[src/rtl/fetch_queue_if.sv]
// Fetch queue bus: program-memory read port plus the decode-side handshake.
// master is the fetch engine, slave is the surrounding memory/decode logic.
interface fetch_queue_if #(
  parameter int unsigned ADDR_W = 8,
  parameter int unsigned DATA_W = 8,
  parameter int unsigned DEPTH  = 4
);
  localparam int unsigned CNT_W = $clog2(DEPTH) + 1;

  logic              fetch_en;
  logic [ADDR_W-1:0] mem_addr;
  logic              mem_rd_en;
  logic [DATA_W-1:0] mem_data;
  logic              inst_valid;
  logic [DATA_W-1:0] inst_data;
  logic [ADDR_W-1:0] inst_pc;
  logic              inst_ready;
  logic              redirect;
  logic [ADDR_W-1:0] redirect_pc;
  logic [CNT_W-1:0]  queue_count;

  modport master (
    input  fetch_en, mem_data, inst_ready, redirect, redirect_pc,
    output mem_addr, mem_rd_en, inst_valid, inst_data, inst_pc, queue_count
  );

  modport slave (
    output fetch_en, mem_data, inst_ready, redirect, redirect_pc,
    input  mem_addr, mem_rd_en, inst_valid, inst_data, inst_pc, queue_count
  );
endinterface

[src/rtl/fetch_queue.sv]
// Prefetching instruction fetch engine. Issues sequential reads to a 1-cycle
// synchronous program memory, buffers returned words with their PC in a
// DEPTH-entry FIFO and hands them to decode over valid/ready. A redirect
// flushes the queue and drops the in-flight response.
module fetch_queue #(
  parameter int unsigned          ADDR_W   = 8,
  parameter int unsigned          DATA_W   = 8,
  parameter int unsigned          DEPTH    = 4,
  parameter logic [ADDR_W-1:0]    RESET_PC = '0
) (
  input  logic          clk,
  input  logic          rst,
  fetch_queue_if.master bus
);
  localparam int unsigned PTR_W = $clog2(DEPTH);
  localparam int unsigned CNT_W = $clog2(DEPTH) + 1;

  if (DEPTH < 2 || (DEPTH & (DEPTH - 1)) != 0) begin : g_depth_check
    $error("fetch_queue: DEPTH must be a power of two, at least 2");
  end

  logic [ADDR_W-1:0] fetch_pc_q;
  logic [ADDR_W-1:0] req_pc_q;
  logic              inflight_q;
  logic [PTR_W-1:0]  rd_ptr_q;
  logic [PTR_W-1:0]  wr_ptr_q;
  logic [CNT_W-1:0]  count_q;
  logic [DATA_W-1:0] data_q [DEPTH];
  logic [ADDR_W-1:0] pc_q   [DEPTH];

  logic [CNT_W-1:0]  occupancy;
  logic              valid;
  logic              issue;
  logic              push;
  logic              pop;

  // Issue credit counts queued plus in-flight entries and deliberately ignores
  // a same-cycle pop, so a push can never find the queue full.
  always_comb begin
    occupancy = count_q + CNT_W'(inflight_q);
    valid     = (count_q != '0);
    issue     = bus.fetch_en & ~rst & ~bus.redirect & (occupancy < CNT_W'(DEPTH));
    push      = inflight_q & ~bus.redirect & ~rst;
    pop       = valid & bus.inst_ready & ~bus.redirect & ~rst;
  end

  assign bus.mem_rd_en   = issue;
  assign bus.mem_addr    = fetch_pc_q;
  assign bus.inst_valid  = valid;
  assign bus.inst_data   = valid ? data_q[rd_ptr_q] : '0;
  assign bus.inst_pc     = valid ? pc_q[rd_ptr_q] : '0;
  assign bus.queue_count = count_q;

  // Fetch PC, in-flight tracking and queue pointers; reset beats redirect.
  always_ff @(posedge clk) begin
    if (rst) begin
      fetch_pc_q <= RESET_PC;
      req_pc_q   <= '0;
      inflight_q <= 1'b0;
      rd_ptr_q   <= '0;
      wr_ptr_q   <= '0;
      count_q    <= '0;
    end else if (bus.redirect) begin
      fetch_pc_q <= bus.redirect_pc;
      inflight_q <= 1'b0;
      rd_ptr_q   <= '0;
      wr_ptr_q   <= '0;
      count_q    <= '0;
    end else begin
      if (issue) begin
        fetch_pc_q <= fetch_pc_q + ADDR_W'(1);
        req_pc_q   <= fetch_pc_q;
      end
      inflight_q <= issue;
      if (push) wr_ptr_q <= wr_ptr_q + PTR_W'(1);
      if (pop)  rd_ptr_q <= rd_ptr_q + PTR_W'(1);
      case ({push, pop})
        2'b10:   count_q <= count_q + CNT_W'(1);
        2'b01:   count_q <= count_q - CNT_W'(1);
        default: count_q <= count_q;
      endcase
    end
  end

  // Queue storage needs no reset: entries are only read while counted valid.
  always_ff @(posedge clk) begin
    if (push) begin
      data_q[wr_ptr_q] <= bus.mem_data;
      pc_q[wr_ptr_q]   <= req_pc_q;
    end
  end

  a_no_overflow: assert property (@(posedge clk) disable iff (rst)
    !(push && !pop && count_q == CNT_W'(DEPTH)));

endmodule
[src/flat_wrapper.sv]
// flat-port wrapper written by rule: the top's interface ports become plain ports
module fetch_queue_flat 
#(
  parameter int unsigned          ADDR_W   = 8,
  parameter int unsigned          DATA_W   = 8,
  parameter int unsigned          DEPTH    = 4,
  parameter logic [ADDR_W-1:0]    RESET_PC = '0
)
  (clk, rst, bus_fetch_en, bus_mem_data, bus_inst_ready, bus_redirect, bus_redirect_pc, bus_mem_addr, bus_mem_rd_en, bus_inst_valid, bus_inst_data, bus_inst_pc, bus_queue_count);
  fetch_queue_if #(.ADDR_W(ADDR_W), .DATA_W(DATA_W), .DEPTH(DEPTH)) bus_i ();
  input  logic clk;
  input  logic rst;
  input wire logic [$bits(bus_i.fetch_en)-1:0] bus_fetch_en;
  input wire logic [$bits(bus_i.mem_data)-1:0] bus_mem_data;
  input wire logic [$bits(bus_i.inst_ready)-1:0] bus_inst_ready;
  input wire logic [$bits(bus_i.redirect)-1:0] bus_redirect;
  input wire logic [$bits(bus_i.redirect_pc)-1:0] bus_redirect_pc;
  output wire logic [$bits(bus_i.mem_addr)-1:0] bus_mem_addr;
  output wire logic [$bits(bus_i.mem_rd_en)-1:0] bus_mem_rd_en;
  output wire logic [$bits(bus_i.inst_valid)-1:0] bus_inst_valid;
  output wire logic [$bits(bus_i.inst_data)-1:0] bus_inst_data;
  output wire logic [$bits(bus_i.inst_pc)-1:0] bus_inst_pc;
  output wire logic [$bits(bus_i.queue_count)-1:0] bus_queue_count;
  assign bus_i.fetch_en = bus_fetch_en;
  assign bus_i.mem_data = bus_mem_data;
  assign bus_i.inst_ready = bus_inst_ready;
  assign bus_i.redirect = bus_redirect;
  assign bus_i.redirect_pc = bus_redirect_pc;
  assign bus_mem_addr = bus_i.mem_addr;
  assign bus_mem_rd_en = bus_i.mem_rd_en;
  assign bus_inst_valid = bus_i.inst_valid;
  assign bus_inst_data = bus_i.inst_data;
  assign bus_inst_pc = bus_i.inst_pc;
  assign bus_queue_count = bus_i.queue_count;
  fetch_queue #(.ADDR_W(ADDR_W), .DATA_W(DATA_W), .DEPTH(DEPTH), .RESET_PC(RESET_PC)) u_core (.clk(clk), .rst(rst), .bus(bus_i));
endmodule
[config.mk]
export PLATFORM = ihp-sg13g2
export DESIGN_NAME = fetch_queue_flat
export DESIGN_NICKNAME = d
export VERILOG_FILES = /design/src/rtl/fetch_queue_if.sv /design/src/rtl/fetch_queue.sv /design/src/flat_wrapper.sv
export SDC_FILE = /design/constraint.sdc
export NUM_CORES = 1
export LEC_CHECK = 0
export BUFFER_PORTS_ARGS = -buffer_cell sg13g2_buf_2
export CORE_ASPECT_RATIO = 1.2
export CORE_MARGIN = 30
export CORE_UTILIZATION = 46
export DETAILED_ROUTE_END_ITERATION = 6
export GPL_TIMING_DRIVEN = 0
export PLACE_DENSITY = 0.7
export SLEW_MARGIN = 30
export SYNTH_ARGS = -nofsm -noshare
export SYNTH_HDL_FRONTEND = slang
export SYNTH_SLANG_ARGS = --single-unit
[constraint.sdc]
create_clock -name clk -period 1.22 [get_ports clk]
set_input_delay 0.244 -clock clk [delete_from_list [all_inputs] [get_ports clk]]
set_output_delay 0.244 -clock clk [all_outputs]
set_load 0.01 [all_outputs]
==> summary.md, run 1 <==
| Metric | Value |
|---|---|
| Area occupied by multi-input gates | 0.00317 mm2 |
| RSZ-0062 raised after global routing | yes |
| Crit-path cells | buf_8 -> buf_16 -> buf_16 -> mux4_1 -> and2_1 -> buf_2 |
| Die area | 0.0368 mm2 |
| Main combinational cell family by area after synthesis | multiplexers |
| Top cells by area, synth | dfrbpq_1 (55%), mux2_1 (16%), mux4_1 (7.6%) |
| I/O Buffers | 47 |
| Min-Delay Endpoint | u_core.bus.mem_addr[2]$_SDFFE_PP0P_ |
| Compound-Gate Fraction of Synth Area | 2.41% |
| HP Class | input port to register |
| Total Routed Length | 14.8 mm |
| GR Overflow Total | 0 |
| Die X | 180 um |
| CTS clk-pin slew, worst paths | 30 ps |
| CTS tree | done |
| Hold_sp | bus_redirect_pc[2] |
| CTS Sinks | 90 |
| First drt pass iteration count | 4 |
| Worst EP arrival | 1130 ps |
| Initial Util | 46.5% |
| First-pass GRT wire length | 22.6 mm |
| Largest net degree at the start of global routing | 17 |
| Syn. warnings | 1 |
| Fin nets | 563 |
| I/O pin total | 50 |
| Clock Latency Late Sink | 300 ps |
| Reg2Reg Depth | 11 |
| DR iter-0 viols | 122 |
| Pins over their fanout limit | 1 |
| Mapped Area | 0.00798 mm2 |
| Xor/xnor cell area share of the yosys netlist | 1.46% |
| Register bit count reported by yosys | 90 |
| Leading area contributor after synthesis | dfrbpq_1 |
| Hold bufs inserted after CTS | 0 |
| Worst path slowest cell | mux4_1 |
| Failing checks | fanout limit, setup timing |
| Hpwl dp | 10.8 mm |
| Global Route Usage Sum | 5.47% |
| Final Slew Violations | 0 |
| Synth unique cells | 33 |
| Setup WS post-layout | -151 ps |
| Tap Count | 0 |
| DRC | 0 |
| Std-Cell Rows | 38 |
| Worst vdd ir | 7.20 mV |
| PwrDens | 707 mW/mm2 |
| Synth cell count leaders | dfrbpq_1 (90), mux2_1 (71), and2_1 (18), nor2_1 (17), mux4_1 (16) |
| DR WL Metal3 | 6.10 mm |
| Syn_area_per_cell | 23.2 um2 |
| Metal4 wire length | 298 um |
| Setup violators final | 19 |
| Via density | 5.52 |
| Clk buf depth | 2 |
| DRT Metal2 WL | 8.39 mm |
| Crit Path Class | register to output port |
| Multiplexer share of the synthesized area | 23.8% |
| Simple-gate share of the synthesized area | 11.8% |
| Final non-filler cell total | 546 |
| Worst hold margin | 128 ps |
| H-tree level count | 4 |
| Fmax | 0.729 GHz |
| Slew HR | 91.1% |
| Initial antenna violation count | 0 |
| Final GP Congestion | 0.496 |
| Layout cell share with drive strength beyond 1 | 21.4% |
| Placed Cells | 495 |
| Vias in the first global route | 3,263 |
| Top_reg_cell synth | dfrbpq_1 |
| Status | finished with violations |
| Crit path time final | 1370 ps |
| Reg-to-reg endpoint | u_core.bus.mem_addr[1]$_SDFFE_PP0P_ |
| Setup TNS | -1810 ps |
| Post-DP Area | 0.00916 mm2 |
| Leak Pwr | 495 nW |
| Hold Vio Cnt, Final | 0 |
| Seq/Total Area, Yosys | 55.3% |
| Most common cell in the synthesized netlist | dfrbpq_1 |
| Layout area overhead | 32.3% |
| Root Driver | buf_8 |
| Drt wl/cell | 27.1 um |
| Final worst path period share | 112% |
| Filler cells | 824 |
| Worst r2r src | u_core.bus.queue_count[0]$_SDFFE_PP0P_ |
| Max_cap viols | 0 |
| Core area | 0.0172 mm2 |
| Startpoint Class | register |
| Final Cell Area | 0.0106 mm2 |
| R2r setup slk | -50 ps |
| Worst path max stage delay | 240 ps |
| Worst setup EP type | output port |
| Data required, critical path | 980 ps |
| Cell count after synthesis | 344 |
| Worst hold path depth | 3 |
| CTS buffer count | 17 |
| ANT cells | 0 |
| Worst-margin pin slew | 222 ps |
| Post-route ant nets | 0 |
| Final Skew | 6.62 ps |
| Register area | 0.00442 mm2 |
| Die Span Y | 204 um |
| Via count | 3,016 |
| CP Max Fanout | 8 |
| Worst path most repeated cell | buf_16 |
| Synth top area share | 55.3% |
[final cells by class]
class | count | share of cell area (%)
repair buffers | 94 | 10.3
clock buffers | 17 | 7.10
flip-flops and latches | 90 | 41.8
tie cells | 90 | 6.19
inverters | 10 | 0.516
clock inverters | 6 | 0.309
plain buffers | 25 | 3.71
multi-input cells | 214 | 30.0
[worst max path at each step]
| stage | slack [ps] | cells past startpoint | endpoint | start |
|---|---|---|---|---|
| 6_report | -150 | 6 | bus_inst_pc[6] | register |
| 3_5_place_dp | -410 | 6 | bus_inst_pc[6] | register |
| 4_1_cts | -200 | 7 | bus_mem_rd_en | u_core.bus.queue_count[1]$_SDFFE_PP0P_ |
| 5_1_grt | -210 | 6 | bus_mem_rd_en | u_core.bus.queue_count[0]$_SDFFE_PP0P_ |
| 2_1_floorplan | 60 | 4 | bus_inst_data[0] | register |
| 3_3_place_gp | -170 | 5 | bus_inst_pc[6] | register |
[placed cells by master, fill, tap and decap left out, drive strengths merged]
cell    instances
buf           136
tiehi          90
dfrbpq         90
mux2           71
and2           18
nor2           18
mux4           16
inv            16
nor2b          13
o21ai           8
a21oi           8
nor3            8
nand2           7
nand4           6
nand3           6
or2             5
xnor2           5
and4            5
and3            5
nor4            4
xor2            3
a22oi           3
or4             2
or3             1
a221oi          1
nand3b          1
[timing repair]
item / in CTS / in global routing
endpoints found under the hold margin: 0 / 0
setup buffers: 34 / 10
pin swaps: 7 / 7
resized for setup: 47 / 19
setup endpoints to repair: 69 / 49
[state kept, by name, indices dropped and copies added, names as in the netlist, named ones only]
register / cells
u_core.wr_ptr_q: 2
u_core.bus.queue_count: 3
u_core.req_pc_q: 8
u_core.rd_ptr_q: 2
u_core.pc_q: 32
u_core.bus.mem_addr: 8
u_core.data_q: 32
u_core.inflight_q: 1
[stage by stage]
stage	util, %	setup slack, ps	total power, W
finish	61.5	-151	0.00747
global route	61.5	-208	0.00769
CTS	60.5	-197	0.00751
detailed placement	53.4	-413	0.00460
global placement	52.7	-170	0.00458
floorplan	-	57.9	0.00449
[where the power goes]
part | internal (W) | switching [W] | total [W]
logic | 0.000223 | 0.000163 | 0.000386
clock network | 0.00198 | 0.000893 | 0.00287
registers | 0.00416 | 0.0000546 | 0.00421
total | 0.00636 | 0.00111 | 0.00747
[cells by family after synthesis]
kind of cell / Yosys count
AO/OA/AOI/OAI: 20
XOR/XNOR: 8
buffers and inverters: 39
flip-flops: 90
multiplexers: 87
other: 1
AND/OR/NAND/NOR: 99
[critical path, delay by kind of cell (launching register included)]
family,cells,cell delay (ps)
buffers and inverters,4,330
and+or+nand+nor,1,90
DFF,1,180
muxes,1,240
[routing by layer]
layer	global-route usage (%)	up-vias	share of wire (%)
Metal1	-	1625	-
Metal5	0	-	0
Metal2	14.1	1339	57
Metal3	8.44	52	41
Metal4	0	0	2.0
(Power assumes the default switching activity.)
==> run 2: changes to the inputs <==
BUFFER_PORTS_ARGS = default   (was -buffer_cell sg13g2_buf_2)
DONT_BUFFER_PORTS = 1   (was default)
PLACE_DENSITY = 0.66   (was 0.7)
SKIP_CTS_REPAIR_TIMING = 1   (was default)
==> run 2 against run 1 <==
Effect of this change:
- the run still ends with fanout limit, setup timing unresolved
- wire length down 6.8%
- clock-buffer cell count unchanged
- clock skew up 12 ps
- register-to-register slack better by 50 ps
- final area down 7.6%
- via count down 7.9%
- critical path depth unchanged
- global-route usage down 0.27 points
- critical path type unchanged
- largest power group unchanged
==> summary.md, run 2 (synthesis results as in run 1) <==
| Metric | Value |
|---|---|
| Initial Util | 46.5% |
| Core area | 0.0172 mm2 |
| Final Slew Violations | 0 |
| CTS clk-pin slew, worst paths | 30 ps |
| Worst path max stage delay | 230 ps |
| Layout cell share with drive strength beyond 1 | 12.4% |
| Vias in the first global route | 3,045 |
| Std-Cell Rows | 38 |
| Worst path slowest cell | dfrbpq_2 |
| Global Route Usage Sum | 5.20% |
| Worst Setup SP | u_core.bus.queue_count[1]$_SDFFE_PP0P_ |
| PwrDens | 760 mW/mm2 |
| Hpwl dp | 10.4 mm |
| Setup WS post-layout | -287 ps |
| CTS tree | done |
| Total Routed Length | 13.8 mm |
| First drt pass iteration count | 4 |
| Hold Vio Cnt, Final | 0 |
| Startpoint Class | register |
| Final worst path period share | 124% |
| Max_cap viols | 0 |
| Worst-margin pin slew | 217 ps |
| Setup WS pre-CTS | -424 ps |
| Layout area overhead | 22.2% |
| Fmax | 0.664 GHz |
| CTS buffer count | 17 |
| CTS Sinks | 90 |
| First-pass GRT wire length | 21.4 mm |
| Clk buf depth | 2 |
| Top routing layer used | Metal5 |
| Worst r2r src | u_core.bus.queue_count[1]$_SDFFE_PP0P_ |
| Hold_sp | bus_redirect_pc[1] |
| Setup TNS | -2610 ps |
| Commonest non-fill, non-tap cells in the layout | tiehi (90), dfrbpq_1 (86), mux2_1 (71) |
| CP Max Fanout | 7 |
| Metal4 wire length | 217 um |
| DRC | 0 |
| Crit-path cells | and3_2 -> xnor2_1 -> buf_4 -> buf_8 -> nand2_2 -> nor2_2 |
| Final non-filler cell total | 484 |
| Worst setup EP type | output port |
| Initial antenna violation count | 0 |
| DR iter-0 viols | 116 |
| Failing checks | fanout limit, setup timing |
| HP Class | input port to register |
| ANT cells | 0 |
| Data required, critical path | 980 ps |
| Via density | 5.74 |
| Slew HR | 91.3% |
| H-tree level count | 4 |
| Die Span Y | 204 um |
| Crit Path Class | register to output port |
| Final GP Congestion | 0.513 |
| Placed Cells | 448 |
| I/O pin total | 50 |
| Largest net degree at the start of global routing | 17 |
| Drt wl/cell | 28.5 um |
| RSZ-0062 raised after global routing | yes |
| DRT Metal2 WL | 7.14 mm |
| Via count | 2,779 |
| Die area | 0.0368 mm2 |
| Leak Pwr | 530 nW |
| Largest registers | u_core.data_q: 32 flops, u_core.pc_q: 32 flops |
| Setup violators final | 18 |
| Commonest non-fill, non-tap cell in the layout | tiehi |
| Worst vdd ir | 10.2 mV |
| Fin nets | 501 |
| Worst hold margin | 58.3 ps |
| DR WL Metal3 | 6.42 mm |
| Root Driver | buf_8 |
| Post-route ant nets | 0 |
| Die X | 180 um |
| I/O Buffers | 0 |
| Clock Latency Late Sink | 300 ps |
| Status | finished with violations |
| GR Overflow Total | 0 |
| Tap Count | 0 |
| Worst EP arrival | 1260 ps |
| Crit path time final | 1510 ps |
| Final Skew | 18.2 ps |
| Pins over their fanout limit | 1 |
## run 2: changes by cell type in the layout (fill, tap and decap cells not counted), sizes merged
cell	before	now
buf	136	74
## run 2: report_power, final
group | total, W | switching, W | internal [W]
combinational | 0.000303 | 0.000128 | 0.000174
sequential | 0.00423 | 0.0000659 | 0.00416
clock | 0.00288 | 0.000907 | 0.00198
total | 0.00741 | 0.00110 | 0.00631
## run 2: final cells by class
cell class / instances / area, um2
tie: 90 / 653
clock buffer: 17 / 749
multi-input combinational: 214 / 3170
inverter: 10 / 54.4
clock inverter: 6 / 32.7
buffer: 26 / 339
fill: 872 / 7420
sequential: 90 / 4420
timing repair buffer: 31 / 332
## run 2: layer usage
layer / up-vias / track usage (%)
Metal1: 1502 / -
Metal2: 1233 / 12.5
Metal3: 42 / 8.71
Metal4: 2 / 0
Metal5: - / 0
## run 2: worst paths after layout
path / endpoint / slack (ps) / cells past startpoint
hold / removal: u_core.bus.mem_addr[1]$_SDFFE_PP0P_ / 60 / 2
setup / recovery: bus_mem_rd_en / -290 / 6
setup reg to reg: u_core.bus.mem_addr[0]$_SDFFE_PP0P_ / 0 / 7
hold reg to reg: u_core.pc_q[3][7]$_DFFE_PP_ / 320 / 1
## run 2: worst max-delay path, delay by kind of cell, from the launching register on
kind / cells / cell delay [ps]
AND/OR/NAND/NOR: 3 / 350
buffers and inverters: 2 / 230
XOR/XNOR: 1 / 160
flip-flops: 1 / 230
## run 2: per-stage QoR
stage / area (um2) / utilization [%] / power, W
final: 9750 / 56.8 / 0.00741
after global routing: 9750 / 56.8 / 0.00762
after CTS: 9520 / 55.4 / 0.00744
after detailed placement: 8730 / 50.9 / 0.00456
after global placement: 8630 / 50.2 / 0.00454
after floorplan: 8630 / - / 0.00449
